### src/rtl/lab4_net_terminal_adapter_if.sv
// Client- and router-facing handshake bundle for one ring terminal adapter.
// Header layout on the net side is {dest, src, opaque}, dest in the MSBs.
interface lab4_net_terminal_adapter_if #(
  parameter int unsigned p_payload_nbits = 32,
  parameter int unsigned p_dest_nbits    = 4,
  parameter int unsigned p_src_nbits     = 4,
  parameter int unsigned p_opaque_nbits  = 8
);
  localparam int unsigned c_hdr_nbits = p_dest_nbits + p_src_nbits + p_opaque_nbits;

  logic [p_dest_nbits-1:0]    cl_req_dest;
  logic [p_payload_nbits-1:0] cl_req_payload;
  logic                       cl_req_val;
  logic                       cl_req_rdy;

  logic [c_hdr_nbits-1:0]     net_out_msg_hdr;
  logic [p_payload_nbits-1:0] net_out_msg_payload;
  logic                       net_out_val;
  logic                       net_out_rdy;

  logic [c_hdr_nbits-1:0]     net_in_msg_hdr;
  logic [p_payload_nbits-1:0] net_in_msg_payload;
  logic                       net_in_val;
  logic                       net_in_rdy;

  logic [p_src_nbits-1:0]     cl_resp_src;
  logic [p_opaque_nbits-1:0]  cl_resp_opaque;
  logic [p_payload_nbits-1:0] cl_resp_payload;
  logic                       cl_resp_val;
  logic                       cl_resp_rdy;

  // Adapter side.
  modport master (
    input  cl_req_dest, cl_req_payload, cl_req_val,
    output cl_req_rdy,
    output net_out_msg_hdr, net_out_msg_payload, net_out_val,
    input  net_out_rdy,
    input  net_in_msg_hdr, net_in_msg_payload, net_in_val,
    output net_in_rdy,
    output cl_resp_src, cl_resp_opaque, cl_resp_payload, cl_resp_val,
    input  cl_resp_rdy
  );

  // Client / router side.
  modport slave (
    output cl_req_dest, cl_req_payload, cl_req_val,
    input  cl_req_rdy,
    input  net_out_msg_hdr, net_out_msg_payload, net_out_val,
    output net_out_rdy,
    output net_in_msg_hdr, net_in_msg_payload, net_in_val,
    input  net_in_rdy,
    input  cl_resp_src, cl_resp_opaque, cl_resp_payload, cl_resp_val,
    output cl_resp_rdy
  );
endinterface

### src/rtl/lab4_net_terminal_adapter.sv
// Ring terminal adapter: stamps and queues client requests toward the router,
// filters and queues router ejections toward the client, with statistics.
module lab4_net_terminal_adapter #(
  parameter int unsigned p_payload_nbits = 32,
  parameter int unsigned p_router_id     = 0,
  parameter int unsigned p_cnt_nbits     = 16
) (
  input  logic                       clk,
  input  logic                       reset,
  lab4_net_terminal_adapter_if.master bus,
  output logic                       misroute_err,
  output logic [p_cnt_nbits-1:0]     inj_count,
  output logic [p_cnt_nbits-1:0]     ej_count
);
  localparam int unsigned c_dest_nbits   = 4;
  localparam int unsigned c_src_nbits    = 4;
  localparam int unsigned c_opaque_nbits = 8;
  localparam logic [c_dest_nbits-1:0] c_id = c_dest_nbits'(p_router_id);
  localparam logic [c_src_nbits-1:0]  c_src = c_src_nbits'(p_router_id);

  typedef struct packed {
    logic [c_dest_nbits-1:0]   dest;
    logic [c_src_nbits-1:0]    src;
    logic [c_opaque_nbits-1:0] opaque;
  } net_hdr_t;

  typedef struct packed {
    net_hdr_t                   hdr;
    logic [p_payload_nbits-1:0] payload;
  } inj_entry_t;

  typedef struct packed {
    logic [c_src_nbits-1:0]     src;
    logic [c_opaque_nbits-1:0]  opaque;
    logic [p_payload_nbits-1:0] payload;
  } ej_entry_t;

  // ---------------------------------------------------------------- inject
  inj_entry_t                r_inj_mem [2];
  logic                      r_inj_head;
  logic                      r_inj_tail;
  logic [1:0]                r_inj_count;
  logic [c_opaque_nbits-1:0] r_seq;

  logic       w_inj_enq;
  logic       w_inj_deq;
  inj_entry_t w_inj_head;
  inj_entry_t w_inj_new;

  // Handshake outputs are forced low while reset is held, so no transfer
  // can happen on a reset cycle regardless of queue state.
  assign bus.cl_req_rdy  = reset && (r_inj_count < 2'd2);
  assign bus.net_out_val = reset && (r_inj_count != 2'd0);

  assign w_inj_enq  = bus.cl_req_val && bus.cl_req_rdy;
  assign w_inj_deq  = bus.net_out_val && bus.net_out_rdy;
  assign w_inj_head = r_inj_mem[r_inj_head];

  always_comb begin
    w_inj_new            = '0;
    w_inj_new.hdr.dest   = bus.cl_req_dest;
    w_inj_new.hdr.src    = c_src;
    w_inj_new.hdr.opaque = r_seq;
    w_inj_new.payload    = bus.cl_req_payload;
  end

  assign bus.net_out_msg_hdr     = reset ? w_inj_head.hdr     : '0;
  assign bus.net_out_msg_payload = reset ? w_inj_head.payload : '0;

  always_ff @(posedge clk) begin
    if (w_inj_enq) begin
      r_inj_mem[r_inj_tail] <= w_inj_new;
    end
  end

  always_ff @(posedge clk) begin
    if (!reset) begin
      r_inj_head  <= 1'b0;
      r_inj_tail  <= 1'b0;
      r_inj_count <= 2'd0;
      r_seq       <= '0;
    end else begin
      if (w_inj_enq) begin
        r_inj_tail <= ~r_inj_tail;
        r_seq      <= r_seq + 1'b1;
      end
      if (w_inj_deq) begin
        r_inj_head <= ~r_inj_head;
      end
      case ({w_inj_enq, w_inj_deq})
        2'b10:   r_inj_count <= r_inj_count + 2'd1;
        2'b01:   r_inj_count <= r_inj_count - 2'd1;
        default: r_inj_count <= r_inj_count;
      endcase
    end
  end

  // ----------------------------------------------------------------- eject
  ej_entry_t  r_ej_mem [2];
  logic       r_ej_head;
  logic       r_ej_tail;
  logic [1:0] r_ej_count;
  logic       r_misroute;

  net_hdr_t  w_ej_in_hdr;
  logic      w_ej_acc;
  logic      w_ej_match;
  logic      w_ej_enq;
  logic      w_ej_deq;
  ej_entry_t w_ej_head;
  ej_entry_t w_ej_new;

  assign bus.net_in_rdy  = reset && (r_ej_count < 2'd2);
  assign bus.cl_resp_val = reset && (r_ej_count != 2'd0);

  assign w_ej_in_hdr = bus.net_in_msg_hdr;
  assign w_ej_acc    = bus.net_in_val && bus.net_in_rdy;
  assign w_ej_match  = (w_ej_in_hdr.dest == c_id);
  // Misrouted messages are still consumed so the router port never stalls.
  assign w_ej_enq    = w_ej_acc && w_ej_match;
  assign w_ej_deq    = bus.cl_resp_val && bus.cl_resp_rdy;
  assign w_ej_head   = r_ej_mem[r_ej_head];

  always_comb begin
    w_ej_new         = '0;
    w_ej_new.src     = w_ej_in_hdr.src;
    w_ej_new.opaque  = w_ej_in_hdr.opaque;
    w_ej_new.payload = bus.net_in_msg_payload;
  end

  assign bus.cl_resp_src     = reset ? w_ej_head.src     : '0;
  assign bus.cl_resp_opaque  = reset ? w_ej_head.opaque  : '0;
  assign bus.cl_resp_payload = reset ? w_ej_head.payload : '0;

  always_ff @(posedge clk) begin
    if (w_ej_enq) begin
      r_ej_mem[r_ej_tail] <= w_ej_new;
    end
  end

  always_ff @(posedge clk) begin
    if (!reset) begin
      r_ej_head  <= 1'b0;
      r_ej_tail  <= 1'b0;
      r_ej_count <= 2'd0;
      r_misroute <= 1'b0;
    end else begin
      if (w_ej_enq) begin
        r_ej_tail <= ~r_ej_tail;
      end
      if (w_ej_deq) begin
        r_ej_head <= ~r_ej_head;
      end
      if (w_ej_acc && !w_ej_match) begin
        r_misroute <= 1'b1;
      end
      case ({w_ej_enq, w_ej_deq})
        2'b10:   r_ej_count <= r_ej_count + 2'd1;
        2'b01:   r_ej_count <= r_ej_count - 2'd1;
        default: r_ej_count <= r_ej_count;
      endcase
    end
  end

  assign misroute_err = r_misroute;

  // ------------------------------------------------------------ statistics
  logic [p_cnt_nbits-1:0] r_inj_stat;
  logic [p_cnt_nbits-1:0] r_ej_stat;

  always_ff @(posedge clk) begin
    if (!reset) begin
      r_inj_stat <= '0;
      r_ej_stat  <= '0;
    end else begin
      if (w_inj_deq && (r_inj_stat != '1)) begin
        r_inj_stat <= r_inj_stat + 1'b1;
      end
      if (w_ej_deq && (r_ej_stat != '1)) begin
        r_ej_stat <= r_ej_stat + 1'b1;
      end
    end
  end

  assign inj_count = r_inj_stat;
  assign ej_count  = r_ej_stat;
endmodule
### src/flat_wrapper.sv
// flat-port wrapper written by rule: the top's interface ports become plain ports
module lab4_net_terminal_adapter_flat 
#(
  parameter int unsigned p_payload_nbits = 32,
  parameter int unsigned p_router_id     = 0,
  parameter int unsigned p_cnt_nbits     = 16
)
  (clk, reset, misroute_err, inj_count, ej_count, bus_cl_req_dest, bus_cl_req_payload, bus_cl_req_val, bus_cl_req_rdy, bus_net_out_msg_hdr, bus_net_out_msg_payload, bus_net_out_val, bus_net_out_rdy, bus_net_in_msg_hdr, bus_net_in_msg_payload, bus_net_in_val, bus_net_in_rdy, bus_cl_resp_src, bus_cl_resp_opaque, bus_cl_resp_payload, bus_cl_resp_val, bus_cl_resp_rdy);
  lab4_net_terminal_adapter_if #(.p_payload_nbits(p_payload_nbits)) bus_i ();
  input  logic clk;
  input  logic reset;
  output logic misroute_err;
  output logic [p_cnt_nbits-1:0] inj_count;
  output logic [p_cnt_nbits-1:0] ej_count;
  input wire logic [$bits(bus_i.cl_req_dest)-1:0] bus_cl_req_dest;
  input wire logic [$bits(bus_i.cl_req_payload)-1:0] bus_cl_req_payload;
  input wire logic [$bits(bus_i.cl_req_val)-1:0] bus_cl_req_val;
  output wire logic [$bits(bus_i.cl_req_rdy)-1:0] bus_cl_req_rdy;
  output wire logic [$bits(bus_i.net_out_msg_hdr)-1:0] bus_net_out_msg_hdr;
  output wire logic [$bits(bus_i.net_out_msg_payload)-1:0] bus_net_out_msg_payload;
  output wire logic [$bits(bus_i.net_out_val)-1:0] bus_net_out_val;
  input wire logic [$bits(bus_i.net_out_rdy)-1:0] bus_net_out_rdy;
  input wire logic [$bits(bus_i.net_in_msg_hdr)-1:0] bus_net_in_msg_hdr;
  input wire logic [$bits(bus_i.net_in_msg_payload)-1:0] bus_net_in_msg_payload;
  input wire logic [$bits(bus_i.net_in_val)-1:0] bus_net_in_val;
  output wire logic [$bits(bus_i.net_in_rdy)-1:0] bus_net_in_rdy;
  output wire logic [$bits(bus_i.cl_resp_src)-1:0] bus_cl_resp_src;
  output wire logic [$bits(bus_i.cl_resp_opaque)-1:0] bus_cl_resp_opaque;
  output wire logic [$bits(bus_i.cl_resp_payload)-1:0] bus_cl_resp_payload;
  output wire logic [$bits(bus_i.cl_resp_val)-1:0] bus_cl_resp_val;
  input wire logic [$bits(bus_i.cl_resp_rdy)-1:0] bus_cl_resp_rdy;
  assign bus_i.cl_req_dest = bus_cl_req_dest;
  assign bus_i.cl_req_payload = bus_cl_req_payload;
  assign bus_i.cl_req_val = bus_cl_req_val;
  assign bus_cl_req_rdy = bus_i.cl_req_rdy;
  assign bus_net_out_msg_hdr = bus_i.net_out_msg_hdr;
  assign bus_net_out_msg_payload = bus_i.net_out_msg_payload;
  assign bus_net_out_val = bus_i.net_out_val;
  assign bus_i.net_out_rdy = bus_net_out_rdy;
  assign bus_i.net_in_msg_hdr = bus_net_in_msg_hdr;
  assign bus_i.net_in_msg_payload = bus_net_in_msg_payload;
  assign bus_i.net_in_val = bus_net_in_val;
  assign bus_net_in_rdy = bus_i.net_in_rdy;
  assign bus_cl_resp_src = bus_i.cl_resp_src;
  assign bus_cl_resp_opaque = bus_i.cl_resp_opaque;
  assign bus_cl_resp_payload = bus_i.cl_resp_payload;
  assign bus_cl_resp_val = bus_i.cl_resp_val;
  assign bus_i.cl_resp_rdy = bus_cl_resp_rdy;
  lab4_net_terminal_adapter #(.p_payload_nbits(p_payload_nbits), .p_router_id(p_router_id), .p_cnt_nbits(p_cnt_nbits)) u_core (.clk(clk), .reset(reset), .bus(bus_i), .misroute_err(misroute_err), .inj_count(inj_count), .ej_count(ej_count));
endmodule
### config.mk
export PLATFORM = ihp-sg13g2
export DESIGN_NAME = lab4_net_terminal_adapter_flat
export DESIGN_NICKNAME = d
export VERILOG_FILES = /design/src/rtl/lab4_net_terminal_adapter_if.sv /design/src/rtl/lab4_net_terminal_adapter.sv /design/src/flat_wrapper.sv
export SDC_FILE = /design/constraint.sdc
export NUM_CORES = 1
export LEC_CHECK = 0
export BUFFER_PORTS_ARGS = -buffer_cell sg13g2_buf_2
export CAP_MARGIN = 10
export CORE_MARGIN = 20
export CORE_UTILIZATION = 56
export DETAILED_ROUTE_END_ITERATION = 16
export PLACE_DENSITY = 0.88
export SYNTH_ARGS = -nofsm -noshare
export SYNTH_HDL_FRONTEND = slang
export SYNTH_SLANG_ARGS = --single-unit
### constraint.sdc
create_clock -name clk -period 1.4 [get_ports clk]
set_input_delay 0.07 -clock clk [delete_from_list [all_inputs] [get_ports clk]]
set_output_delay 0.07 -clock clk [all_outputs]
set_load 0.02 [all_outputs]
Yosys cells after proc, flatten, opt, wreduce, memory -nomap -nowiden
Memories as Yosys holds them, arrays and structs flattened. A register that Yosys moved wholly into a read port is not among the register bits.
Cells that the tools add are included.
{"block": "totals", "mem_bits_rw": 176, "inputBits": 90, "regBits": 49, "output_inout_bits": 129, "word_cells": 64, "n_memories": 2}
{"block": "op_classes", "n_reduce_logical": 18, "eq_ne": 6, "n_mux": 15, "magnitude_cmp": 2, "n_addsub": 7, "bitwise_logic": 4}
{"name": "u_core.r_ej_mem", "words": 2, "word_bits": 44, "rd": 1, "rd_clocked_by_memory_dff": 1, "wr": 1, "line": "lab4_net_terminal_adapter.sv:99", "rtl": "ej_entry_t r_ej_mem [2];"}
{"name": "u_core.r_inj_mem", "words": 2, "word_bits": 44, "rd": 1, "rd_clocked_by_memory_dff": 1, "wr": 1, "line": "lab4_net_terminal_adapter.sv:39", "rtl": "inj_entry_t r_inj_mem [2];"}
{"op": "32-bit two-way mux", "count": 2}
{"op": "16-bit by 1-bit adder with 16-bit output, second input constant", "count": 2}
{"op": "16-bit inequality test, second input constant", "count": 2}
{"op": "16-bit two-way mux", "count": 1}
{"op": "1-bit logical AND", "count": 12}
{"op": "8-bit by 1-bit adder with 8-bit output, second input constant", "count": 1}
{"op": "1-bit two-way mux", "count": 8}
{"op": "8-bit two-way mux", "count": 1}
{"op": "2-bit case mux with 2 select lines", "count": 2}
{"op": "2-bit nonzero test", "count": 4}
{"op": "2-bit by 1-bit adder with 2-bit output, second input constant", "count": 2}
{"op": "2-bit by 1-bit == test with 1-bit output, second input constant", "count": 2}
{"op": "2-bit == test, second input constant", "count": 2}
{"op": "4-bit zero test", "count": 1}
{"op": "2-bit < comparator, second input constant", "count": 2}
{"op": "4-bit two-way mux", "count": 1}
{"op": "1-bit inverter", "count": 4}
{"op": "2-bit by 1-bit subtractor with 2-bit output, second input constant", "count": 2}
{"op": "1-bit zero test", "count": 1}

Depth between registers and ports, before layout
Gate-level depths: netlist of the first run.
{"block": "logic_depth", "depth_word": 6, "mapped_depth": 8, "mapped_depth_nobuf": 4}

Worst setup path before layout of the first run
No wires, ideal clock.
{"block": "synth_timing", "path_type": "reg-to-reg", "from": "reg u_core.r_inj_stat[6] (netlist: u_core.inj_count[6])", "to": "reg u_core.r_inj_stat[11] (netlist: u_core.inj_count[11])", "setup_ps": 122, "setup_slack_ps": 223, "n_path_buf": 1, "t_arrival_ps": 1055, "period_less_slack_ps": 1177, "path_stages_with_launch": 6, "t_required_ps": 1278, "cell_sequence": "dfrbpq_1 -> nand4_1 -> or4_1 -> buf_4 -> nor4_2 -> mux2_1"}
{"block": "synth_via", "elab_chain_len": 2, "elab_cells_between_ends": 3, "cone_classes": "add/sub: 1; eq/ne: 1; reduce/logical: 1"}
{"item": "start: declaration", "line": "lab4_net_terminal_adapter.sv:168", "rtl": "logic [p_cnt_nbits-1:0] r_inj_stat;"}
{"item": "start signal: assignment", "line": "lab4_net_terminal_adapter.sv:177", "rtl": "r_inj_stat <= r_inj_stat + 1'b1;"}
{"item": "branches (longest 2 deep; another with 16-bit by 1-bit adder with 16-bit output)"}
Several ways; the timed one is not identified.
A chain may end at the register's enable or synchronous reset.

==> flow_summary_export.csv, run 1 <==
group,metric,value,unit
outcome,status,"completed",
worst_setup_path,critPathTopFamily,"buffers and inverters",
yosys,synth_seq_area_share,56.7,%
sta,fmax,0.762,GHz
clock_tree,tritoncts,"built",
finish,antenna_cells,0,
worst_setup_path,crit_path_start_kind,"flip-flop",
finish,final_area,0.0263,mm^2
yosys,syn_avg_cell_area,20.0,um^2
worst_setup_path,endpoint_kind,"primary output",
worst_setup_path,critPathSlowestCell,"dfrbpq_1",
placed_design,place_congestion,0.557,
worst_setup_path,cp_cell_sequence,"buf_1, buf_1, nand2_1, a21oi_1, buf_2",
power_and_ir_drop,swShare,18.4,%
drt,wl_per_cell,29.5,um
finish,post_route_cells_drive_above_1_share,18.4,%
global_routing,use_metal4,0.948,%
yosys,synth_ff_type,"dfrbpq_1",
clock_tree,cts_root_buffer,"buf_8",
worst_setup_path,r2r_slack,0.10,ns
clock_tree,numCtsBuffers,38,
yosys,yosysWarnings,1,
worst_setup_path,critPathMostFrequentCell,"buf_1",
yosys,yosys-top-cells-area,"dfrbpq_1 (57%), mux2_1 (17%), a21oi_1 (5.1%)",
die,core,0.0339,mm^2
drt,via_per_inst,5.76,
global_routing,grtUsagemetal2,32.2,%
yosys,yosysTopAreaCellShare,56.7,%
worst_setup_path,crit_path_max_incr_delay,0.27,ns
sta,finalClockSkew,0.0129,ns
global_routing,grt_overflow_total,0,
power_and_ir_drop,p_clk_share,32.5,%
worst_setup_path,reg2reg_from,"u_core.ej_count[1]$_SDFFE_PN0P_",
finish,nFillCells,1197,
worst_setup_path,worstSetupPathType,"reg2out",
drt,antenna_left,0,
sta,setup_viol,0,
worst_setup_path,required,1.33,ns
drt,totalWireLength,46.0,mm
placed_design,port_buffers,214,
finish,num-nets-final,1648,
die,dieArea,0.0516,mm^2
worst_setup_path,critical_path_buf_inv_count,3,
sta,max_slew_margin,87.0,%
global_routing,grt_pass1_vias,9097,
global_routing,gr-usage-all-layers,11.6,%
clock_tree,post-cts-setup-buffers,0,
power_and_ir_drop,p_int,0.0148,W
clock_tree,cts.htree.levels,3,
drt,via_count,8987,
sta,drv_fanout,0,
die,rows,48,
worst_setup_path,path_max_fanout,8,
die,die_h,227,um
global_routing,grt_antenna_before_repair,0,
clock_tree,clkTransAtPathRegs,0.02,ns
die,start_util,57.9,%
power_and_ir_drop,switching_power,0.00334,W
power_and_ir_drop,p_comb_share,10.6,%
worst_hold_path,hold_depth,4,
sta,hold_viol,0,
yosys,ys_types,32,
power_and_ir_drop,p_per_area,691,mW/mm^2
job,drv_cap,0,
worst_setup_path,worstReg2RegEnd,"u_core.ej_count[13]$_SDFFE_PN0P_",
worst_setup_path,r2r_cells,4,
global_routing,use_metal3,15.3,%
clock_tree,clk_latency,0.29,ns
yosys,yosys.area.top_type,"dfrbpq_1",
placed_design,hpwl,30.0,mm
yosys,synth-seq-cells,227,
sta,period_needed,1.31,ns
sta,period_share,93.8,%
yosys,synth_cells,979,
sta,maxSlewViolCount,0,
power_and_ir_drop,vdd_drop_max,8.25,mV
worst_hold_path,min_path_type,"in2reg",
power_and_ir_drop,total_power,0.0182,W
global_routing,grt.busiest_layer,"Metal2",
worst_hold_path,hold_end,"u_core.misroute_err$_SDFFE_PN0P_",
die,io_pins,219,
yosys,syn_area,0.0196,mm^2
drt,drc,0,
drt,firstDrtPassIters,5,
finish,syn2layout_area_growth,34.0,%
sta,grt_setup_unrepaired,"yes",
clock_tree,cts_sinks,227,
drt,drt_iter0_markers,581,
power_and_ir_drop,seqPwrFrac,56.8,%
global_routing,grt_first_pass_wirelength,68.5,mm
power_and_ir_drop,p_leak,711,nW
worst_setup_path,cp.arrival,1.24,ns
die,taps,0,
global_routing,grt_max_degree,9,
die,dieWidth,227,um
clock_tree,clk_path_buf_depth,3,
sta,worst_slew_pin_slew,0.327,ns
worst_hold_path,min_from,"bus_net_in_val",
placed_design,place_area,0.0232,mm^2
==> power groups by stage <==
stage	clock, W	sequential, W	combinational, W
final	0.00592	0.0103	0.00193
after global routing	0.00616	0.0104	0.00208
after CTS	0.00589	0.0103	0.00184
after detailed placement	0	0.0104	0.00167
after global placement	0	0.0103	0.00163
after floorplan	0	0.0102	0.00114
==> routing by layer <==
layer	vias up	wire length, um
Metal1	4443	-
Metal5	-	0
Metal4	2	2900
Metal3	380	17300
Metal2	4162	25800
==> cells by family after synthesis <==
kind of cell | Yosys count | synth area share [%]
flip-flops | 227 | 56.7
AND/OR/NAND/NOR | 312 | 14.0
other | 2 | 0.0740
XOR/XNOR | 13 | 0.962
multiplexers | 183 | 16.9
buffers and inverters | 101 | 4.76
AO/OA/AOI/OAI | 141 | 6.61
==> worst reg2reg max path, stage by stage, from the launching register on <==
cell	delay, ns
dfrbpq_1	0.23
nand3_1	0.26
nor4_2	0.32
nand4_1	0.21
mux2_1	0.17
==> how the worst max path moves through the flow <==
stage,startpoint,endpoint,slack [ns],depth (start not counted)
3_5_place_dp,bus_net_in_msg_hdr[14],u_core.r_ej_mem[1][23]$_DFFE_PP_,0.09,7
2_1_floorplan,u_core.inj_count[6]$_SDFFE_PN0P_,u_core.inj_count[11]$_SDFFE_PN0P_,0.22,5
3_3_place_gp,bus_net_in_msg_hdr[14],u_core.r_ej_mem[1][25]$_DFFE_PP_,0.14,7
5_1_grt,flip-flop,bus_net_out_msg_hdr[15],-0.03,5
4_1_cts,flip-flop,bus_net_out_msg_payload[6],0.04,5
6_report,flip-flop,bus_net_out_msg_hdr[15],0.09,5
==> cell usage after synthesis, drive strengths merged, types with 10 or more instances <==
library cell,instances
dfrbpq,227
mux2,183
a21oi,110
nand2,102
nand2b,90
buf,80
nor2,36
o21ai,26
inv,21
nor3,17
nand3,10
nand4,10
nor4,10
xnor2,10
==> per-stage QoR <==
| step | cells | util, % | hold slack [ns] | setup TNS, ns | setup slack (ns) |
|---|---|---|---|---|---|
| after floorplan | 1208 | - | 0.199 | 0 | 0.223 |
| after global routing | 1560 | 77.6 | 0.0495 | -0.116 | -0.0314 |
| after detailed placement | 1438 | 68.6 | 0.271 | 0 | 0.0902 |
| after global placement | 1438 | 68.6 | 0.267 | 0 | 0.136 |
| final | 1560 | 77.6 | 0.0643 | 0 | 0.0874 |
| after CTS | 1560 | 77.5 | 0.0428 | 0 | 0.0371 |
==> registers in the layout, indices dropped and copies added, names as in the netlist, named ones only <==
name / flops
u_core.ej_count: 16
u_core.inj_count: 16
u_core.misroute_err: 1
u_core.r_ej_count: 2
u_core.r_ej_head: 1
u_core.r_ej_mem: 88
u_core.r_ej_tail: 1
u_core.r_inj_count: 2
u_core.r_inj_head: 1
u_core.r_inj_mem: 88
u_core.r_inj_tail: 1
u_core.r_seq: 8
==> final cells by class <==
cell class / instances / area (um^2) / area share, %
inverters: 21 / 114 / 0.435
flip-flops and latches: 227 / 11100 / 42.3
clock buffers: 42 / 1710 / 6.50
multi-input cells: 649 / 7550 / 28.7
repair buffers: 390 / 4120 / 15.7
tie cells: 231 / 1680 / 6.38
==> layout by cell type (no fill, tap or decap) <==
cell type / Yosys / final
buf_2: 11 / 229
dfrbpq_1: 227 / 227
tiehi: 1 / 227
mux2_1: 183 / 183
a21oi_1: 110 / 110
nand2_1: 102 / 102
nand2b_1: 90 / 90
dlygate4sd3_1: 0 / 80
buf_1: 50 / 70
nor2_1: 36 / 36
buf_16: 0 / 33
o21ai_1: 26 / 26
inv_1: 21 / 21
nor3_1: 17 / 17
buf_8: 9 / 16
xnor2_1: 10 / 10
nand3_1: 10 / 10
nand4_1: 10 / 10
nor2b_1: 9 / 9
and2_1: 9 / 9
or3_1: 8 / 8
nor4_2: 4 / 5
nor4_1: 6 / 5
and4_1: 4 / 4
tielo: 1 / 4
buf_4: 10 / 4
or4_1: 3 / 3
xor2_1: 3 / 3
and3_1: 2 / 2
a21o_1: 2 / 2
a22oi_1: 2 / 2
nand3b_1: 1 / 1
or2_1: 1 / 1
a221oi_1: 1 / 1
==> timing repair <==
| action | CTS | global route |
|---|---|---|
| cloned | 0 | 0 |
| hold buffers | 80 | 0 |
| resized for setup | 1 | 6 |
| pin swaps | 0 | 1 |
| hold endpoints to repair | 159 | 0 |
| setup endpoints to repair | 1 | 18 |
Power figures use the tool's default switching activity.
==> run 2, diff against run 1 <==
--- a/config.mk
+++ b/config.mk
@@ -5,12 +5,13 @@
 export SDC_FILE = /design/constraint.sdc
 export NUM_CORES = 1
 export LEC_CHECK = 0
+export ABC_AREA = 1
 export BUFFER_PORTS_ARGS = -buffer_cell sg13g2_buf_2
 export CAP_MARGIN = 10
 export CORE_MARGIN = 20
 export CORE_UTILIZATION = 56
 export DETAILED_ROUTE_END_ITERATION = 16
-export PLACE_DENSITY = 0.88
+export PLACE_DENSITY = 0.89
 export SYNTH_ARGS = -nofsm -noshare
 export SYNTH_HDL_FRONTEND = slang
 export SYNTH_SLANG_ARGS = --single-unit
==> run 2 against run 1 <==
The run now ends with setup timing unresolved. Final cell count increased by 24%. Wire length increased by 20%. Clock skew decreased by 0.0011 ns. Sequential power about the same. First-iteration DRC count increased by 89%. Global-route usage increased by 1.7 points. Worst hold slack improved by 0.098 ns. Die area decreased by 1.1%. Area after synthesis decreased by 1.3%. Total power increased by 3.4%. Synthesized cell count increased by 22%. Core utilization increased by 5.0 points. Critical path type is now reg2reg.
==> flow_summary_export.csv, run 2 <==
group,metric,value,unit
global_routing,gr-usage-all-layers,13.3,%
die,core,0.0337,mm^2
sta,max_slew_margin,90.7,%
yosys,post-synth-top-count-cell,"o21ai_1",
power_and_ir_drop,vdd_drop_max,8.30,mV
finish,final_area,0.0278,mm^2
sta,maxSlewViolCount,0,
worst_setup_path,r2r_cells,16,
drt,antenna_left,0,
drt,drt_iter0_markers,1098,
drt,via_count,11400,
sta,fmax,0.559,GHz
yosys,synth-seq-cells,227,
yosys,syn_avg_cell_area,16.2,um^2
global_routing,grt_pass1_vias,10800,
global_routing,grt_overflow_total,0,
placed_design,hpwl,33.0,mm
sta,worst_slack,-0.388,ns
power_and_ir_drop,p_comb_share,12.8,%
power_and_ir_drop,p_clk_share,31.5,%
yosys,yosys-top-cells-area,"dfrbpq_1 (57%), o21ai_1 (11%), nand2_1 (6.6%)",
sta,finalClockSkew,0.0118,ns
power_and_ir_drop,switching_power,0.00380,W
die,start_util,57.4,%
yosys,synth_cells,1193,
finish,num-nets-final,2022,
power_and_ir_drop,seqPwrFrac,55.8,%
power_and_ir_drop,p_int,0.0150,W
yosys,yosys.area.top_type,"dfrbpq_1",
clock_tree,cts_root_buffer,"buf_8",
worst_setup_path,r2r_slack,-0.39,ns
yosys,synth_seq_area_share,57.4,%
worst_hold_path,hold_end,"u_core.r_seq[2]$_SDFFE_PN0P_",
placed_design,port_buffers,214,
clock_tree,clk_latency,0.30,ns
worst_hold_path,min_path_type,"in2reg",
global_routing,grt_max_degree,9,
drt,via_per_inst,5.91,
worst_setup_path,required,1.56,ns
finish,antenna_cells,0,
finish,final_common_cell,"buf_2",
sta,drv_fanout,0,
drt,totalWireLength,55.2,mm
power_and_ir_drop,p_leak,629,nW
clock_tree,clk_path_buf_depth,3,
worst_setup_path,crit_path_start_kind,"flip-flop",
yosys,syn_area,0.0194,mm^2
die,rows,48,
finish,reg.largest.list,"u_core.r_ej_mem: 88 flops, u_core.r_inj_mem: 88 flops",
die,taps,0,
worst_setup_path,reg2reg_from,"u_core.ej_count[1]$_SDFFE_PN0P_",
worst_setup_path,endpoint_kind,"flip-flop",
worst_hold_path,min_from,"bus_cl_req_val",
sta,hold_viol,0,
placed_design,place_area,0.0239,mm^2
global_routing,grt_antenna_before_repair,0,
clock_tree,cts_sinks,227,
outcome,status,"finished with violations",
drt,drc,0,
finish,post_route_cells_drive_above_1_share,20.9,%
drt,wl_per_cell,28.6,um
die,die_h,226,um
sta,period_needed,1.79,ns
worst_hold_path,hold_depth,7,
clock_tree,tritoncts,"built",
clock_tree,cts.htree.levels,3,
yosys,yosysWarnings,1,
clock_tree,clkTransAtPathRegs,0.03,ns
outcome,violations,"setup timing",
worst_setup_path,cp.arrival,1.95,ns
finish,final_cell_mix,"buf_2 (247), o21ai_1 (238), tiehi (227)",
worst_setup_path,worstReg2RegEnd,"u_core.ej_count[2]$_SDFFE_PN0P_",
finish,syn2layout_area_growth,43.7,%
yosys,yosysTopAreaCellShare,57.4,%
sta,grt_setup_unrepaired,"yes",
sta,worst_slew_pin_slew,0.234,ns
power_and_ir_drop,swShare,20.2,%
finish,nFillCells,1099,
power_and_ir_drop,p_per_area,675,mW/mm^2
worst_setup_path,worstSetupPathType,"reg2reg",
finish,final_core_util,82.6,%
die,dieWidth,226,um
global_routing,grt_first_pass_wirelength,79.1,mm
worst_setup_path,path_max_fanout,8,
job,drv_cap,0,
yosys,ys_types,30,
placed_design,place_congestion,0.560,
yosys,synth_ff_type,"dfrbpq_1",
die,io_pins,219,
die,dieArea,0.0510,mm^2
drt,firstDrtPassIters,5,
clock_tree,numCtsBuffers,38,
sta,period_share,128,%
sta,setup_viol,33,
yosys,yosys-top-cells-count,"o21ai_1 (238), dfrbpq_1 (227), nand2_1 (175), inv_1 (161), a21oi_1 (115)",
-- run 2: cell types whose count changed after synthesis, sizes merged, moves of 6 or more --
cell and delta:
or3 -8, mux2 -143, inv +144, nand3 +16, nor4 -10, and2 -8, nand2b -86, nor2 +25
o21ai +212, nand4 -6, nand2 +77
-- run 2: how the worst max path moves through the flow --
stage	start	endpoint	slack, ns	cells past startpoint
2_1_floorplan	u_core.inj_count[0]$_SDFFE_PN0P_	u_core.inj_count[9]$_SDFFE_PN0P_	-0.30	12
3_3_place_gp	u_core.inj_count[3]$_SDFFE_PN0P_	u_core.inj_count[7]$_SDFFE_PN0P_	-0.08	13
3_5_place_dp	u_core.inj_count[1]$_SDFFE_PN0P_	u_core.inj_count[5]$_SDFFE_PN0P_	-0.24	13
4_1_cts	u_core.inj_count[0]$_SDFFE_PN0P_	u_core.inj_count[5]$_SDFFE_PN0P_	-0.19	14
5_1_grt	u_core.ej_count[1]$_SDFFE_PN0P_	u_core.ej_count[2]$_SDFFE_PN0P_	-0.46	16
6_report	u_core.ej_count[1]$_SDFFE_PN0P_	u_core.ej_count[2]$_SDFFE_PN0P_	-0.39	16
-- run 2: power groups by stage --
stage          sequential, W  combinational, W  clock [W]
2_1_floorplan         0.0104           0.00125          0
3_3_place_gp          0.0104           0.00190          0
3_5_place_dp          0.0105           0.00199          0
4_1_cts               0.0104           0.00221    0.00585
5_1_grt               0.0105           0.00258    0.00615
6_report              0.0105           0.00240    0.00592
-- run 2: cell type report --
type	count	area, um^2	area share (%)
flip-flops and latches	227	11100	40.0
repair buffers	552	5530	19.9
inverters	165	931	3.34
multi-input cells	717	6840	24.6
clock buffers	42	1710	6.14
tie cells	231	1680	6.02
-- run 2: routing by layer --
metal	vias to the layer above	part of all wire [%]	routed length, um	global-route usage, %
Metal5	-	0.0072	4	0
Metal4	4	11	5940	2.04
Metal1	5315	-	-	-
Metal2	5351	52	28800	36.7
Metal3	763	37	20400	17.1
-- run 2: logic make-up after synthesis --
group	Yosys count	synth area share, %
compound gates	354	16.6
simple gates	306	12.7
buf+inv	247	8.18
flops	227	57.4
mux	40	3.75
xor+xnor	17	1.27
other cells	2	0.0750
-- run 2: worst max-delay path, stage by stage, from the launching register on --
cell	delay, ns
dfrbpq_2	0.19
nand2_2	0.06
nor2b_2	0.08
nand2_2	0.11
nor2_2	0.10
nand4_1	0.10
buf_2	0.12
nor2_2	0.10
nand4_1	0.10
buf_2	0.12
nor2b_2	0.06
nand3_1	0.11
buf_2	0.12
buf_8	0.09
nand3_1	0.05
nand2_1	0.07
nor2_1	0.07
-- run 2: repair_timing --
action	4_1_cts	5_1_grt
endpoints found under the setup margin	35	122
hold endpoints to repair	157	0
hold buffers	80	0
pin swaps	25	15
gates resized for setup	22	52
setup buffers	61	25
gates cloned	0	0
-- run 2: stage by stage --
stage	cells	hold WS [ns]	power, W	worst slack (ns)	setup TNS, ns
6_report	1934	0.162	0.0188	-0.388	-9.43
5_1_grt	1934	0.172	0.0193	-0.463	-12.28
4_1_cts	1912	0.108	0.0185	-0.193	-3.50
2_1_floorplan	1422	0.169	0.0117	-0.304	-7.21
3_3_place_gp	1731	0.242	0.0123	-0.0845	-0.938
3_5_place_dp	1731	0.247	0.0125	-0.242	-4.29
==> run 3, diff against run 2 <==
--- a/config.mk
+++ b/config.mk
@@ -12,6 +12,7 @@
 export CORE_UTILIZATION = 56
 export DETAILED_ROUTE_END_ITERATION = 16
 export PLACE_DENSITY = 0.89
+export REMOVE_ABC_BUFFERS = 1
 export SYNTH_ARGS = -nofsm -noshare
 export SYNTH_HDL_FRONTEND = slang
 export SYNTH_SLANG_ARGS = --single-unit
==> run 3 against run 2 <==
The run still ends with setup timing unresolved. Combinational power is 4% lower. Critical path depth is 4 lower. Wire length is 10% lower. Sequential power hardly changed. Clock-buffer cell count stayed put. Sequential share of layout area is 0.86 points higher. Die area stayed put. Worst hold slack worse by 0.13 ns. Critical path type unchanged. Critical endpoint is now u_core.inj_count[0]$_SDFFE_PN0P_. Largest cell class unchanged. Highest routed layer unchanged.
==> flow_summary_export.csv, run 3 (synthesis results as in run 2) <==
group,metric,value,unit
finish,reg.largest.list,"u_core.r_ej_mem: 88 flops, u_core.r_inj_mem: 88 flops",
clock_tree,cts.htree.levels,3,
finish,post_route_cells_drive_above_1_share,20.6,%
die,dieWidth,226,um
die,io_pins,219,
drt,firstDrtPassIters,6,
worst_hold_path,min_path_type,"in2reg",
sta,period_share,118,%
sta,holdWs,0.0301,ns
clock_tree,numCtsBuffers,38,
worst_setup_path,cp_cell_sequence,"nand2_2, nor3_2, nand4_1, nor3_2, nand4_1, nor3_2, nand3_1, buf_4, buf_8, nand3_1, nand2_1, nor2_2",
power_and_ir_drop,p_leak,657,nW
placed_design,pre_cts_ws,-0.204,ns
sta,worst_slack,-0.252,ns
die,die_h,226,um
power_and_ir_drop,p_per_area,684,mW/mm^2
worst_setup_path,critical_path_buf_inv_count,2,
power_and_ir_drop,vdd_drop_max,20.7,mV
global_routing,grt_antenna_before_repair,0,
finish,num-nets-final,1956,
drt,wl_per_cell,26.6,um
sta,period_needed,1.65,ns
drt,antenna_left,0,
finish,final_common_cell,"buf_2",
worst_setup_path,crit_path_start_kind,"flip-flop",
sta,setup_tns,-6.12,ns
die,rows,48,
finish,nFillCells,1151,
die,core,0.0337,mm^2
job,drv_cap,0,
worst_setup_path,critPathMostFrequentCell,"nor3_2",
sta,maxSlewViolCount,0,
finish,fin_cells,1868,
sta,worst_slew_pin_slew,0.250,ns
drt,via_count,10700,
worst_setup_path,reg2reg_from,"u_core.inj_count[1]$_SDFFE_PN0P_",
placed_design,hpwl,31.6,mm
finish,final_core_util,80.8,%
global_routing,grt_overflow_total,0,
finish,syn2layout_area_growth,40.6,%
global_routing,grt_max_degree,9,
finish,multi_input_area,0.00680,mm^2
sta,setup_viol,32,
die,taps,0,
drt,drt_iter0_markers,766,
placed_design,place_congestion,0.562,
worst_setup_path,crit_path_max_incr_delay,0.19,ns
clock_tree,tritoncts,"built",
sta,max_slew_margin,90.0,%
drt,drc,0,
worst_setup_path,required,1.56,ns
sta,grt_setup_unrepaired,"yes",
drt,via_per_inst,5.72,
outcome,status,"finished with violations",
worst_hold_path,min_from,"bus_cl_req_payload[0]",
placed_design,dp.cells,1718,
global_routing,grt_pass1_vias,10100,
worst_setup_path,endpoint_kind,"flip-flop",
global_routing,grt_first_pass_wirelength,73.5,mm
outcome,violations,"setup timing",
drt,totalWireLength,49.7,mm
worst_setup_path,critPathTopFamily,"simple AND/OR/NAND/NOR gates",
finish,ff_latch_area,0.0111,mm^2
sta,finalClockSkew,0.00904,ns
worst_setup_path,worstSetupPathType,"reg2reg",
worst_setup_path,path_max_fanout,6,
die,start_util,57.4,%
worst_setup_path,cp.arrival,1.82,ns
clock_tree,cts_sinks,227,
worst_setup_path,r2r_slack,-0.25,ns
worst_setup_path,critPathSlowestCell,"dfrbpq_2",
global_routing,gr-usage-all-layers,12.3,%
clock_tree,cts_root_buffer,"buf_8",
clock_tree,clkTransAtPathRegs,0.03,ns
die,dieArea,0.0510,mm^2
worst_setup_path,critPathLaunch,"u_core.inj_count[1]$_SDFFE_PN0P_",
finish,final_cell_mix,"buf_2 (248), o21ai_1 (238), tiehi (227)",
finish,antenna_cells,0,
placed_design,port_buffers,214,
clock_tree,clk_latency,0.29,ns
sta,hold_viol,0,
clock_tree,clk_path_buf_depth,3,
sta,fmax,0.605,GHz
sta,drv_fanout,0,
==> run 3: stage by stage <==
stage | instance area (um^2) | power [W]
after detailed placement | 23700 | 0.0124
after CTS | 27000 | 0.0184
after floorplan | 20400 | 0.0116
final | 27200 | 0.0186
after global routing | 27200 | 0.0191
after global placement | 23700 | 0.0123
==> run 3: repair_timing <==
action,4_1_cts,5_1_grt
resized for setup,29,42
pin swaps,22,17
setup endpoints to repair,30,128
setup buffers,19,14
endpoints found under the hold margin,152,0
hold buffers,79,0
==> run 3: path summary, 6_finish.rpt <==
check / endpoint / depth (start not counted)
worst max register to register: u_core.inj_count[0]$_SDFFE_PN0P_ / 12
worst min register to register: u_core.r_ej_mem[1][40]$_DFFE_PP_ / 2
worst max-delay path: u_core.inj_count[0]$_SDFFE_PN0P_ / 12
worst min-delay path: u_core.r_inj_mem[0][0]$_DFFE_PP_ / 2
==> run 3: power by group <==
part           internal [W]  switching, W
combinational      0.000958       0.00134
sequential           0.0101      0.000330
clock               0.00389       0.00197
total                0.0150       0.00364
==> run 3: final cells by class <==
type | count | area share (%)
tie cells | 231 | 6.16
clock buffers | 42 | 6.28
inverters | 165 | 3.41
repair buffers | 486 | 18.3
multi-input cells | 717 | 25.0
flip-flops and latches | 227 | 40.9
==> run 3: per-layer routing <==
metal,GRT usage (%),vias to the layer above,routed length [um]
Metal3,16.1,524,18700
Metal1,-,5182,-
Metal2,34.1,4967,27300
Metal4,1.00,11,3650
Metal5,0,-,53
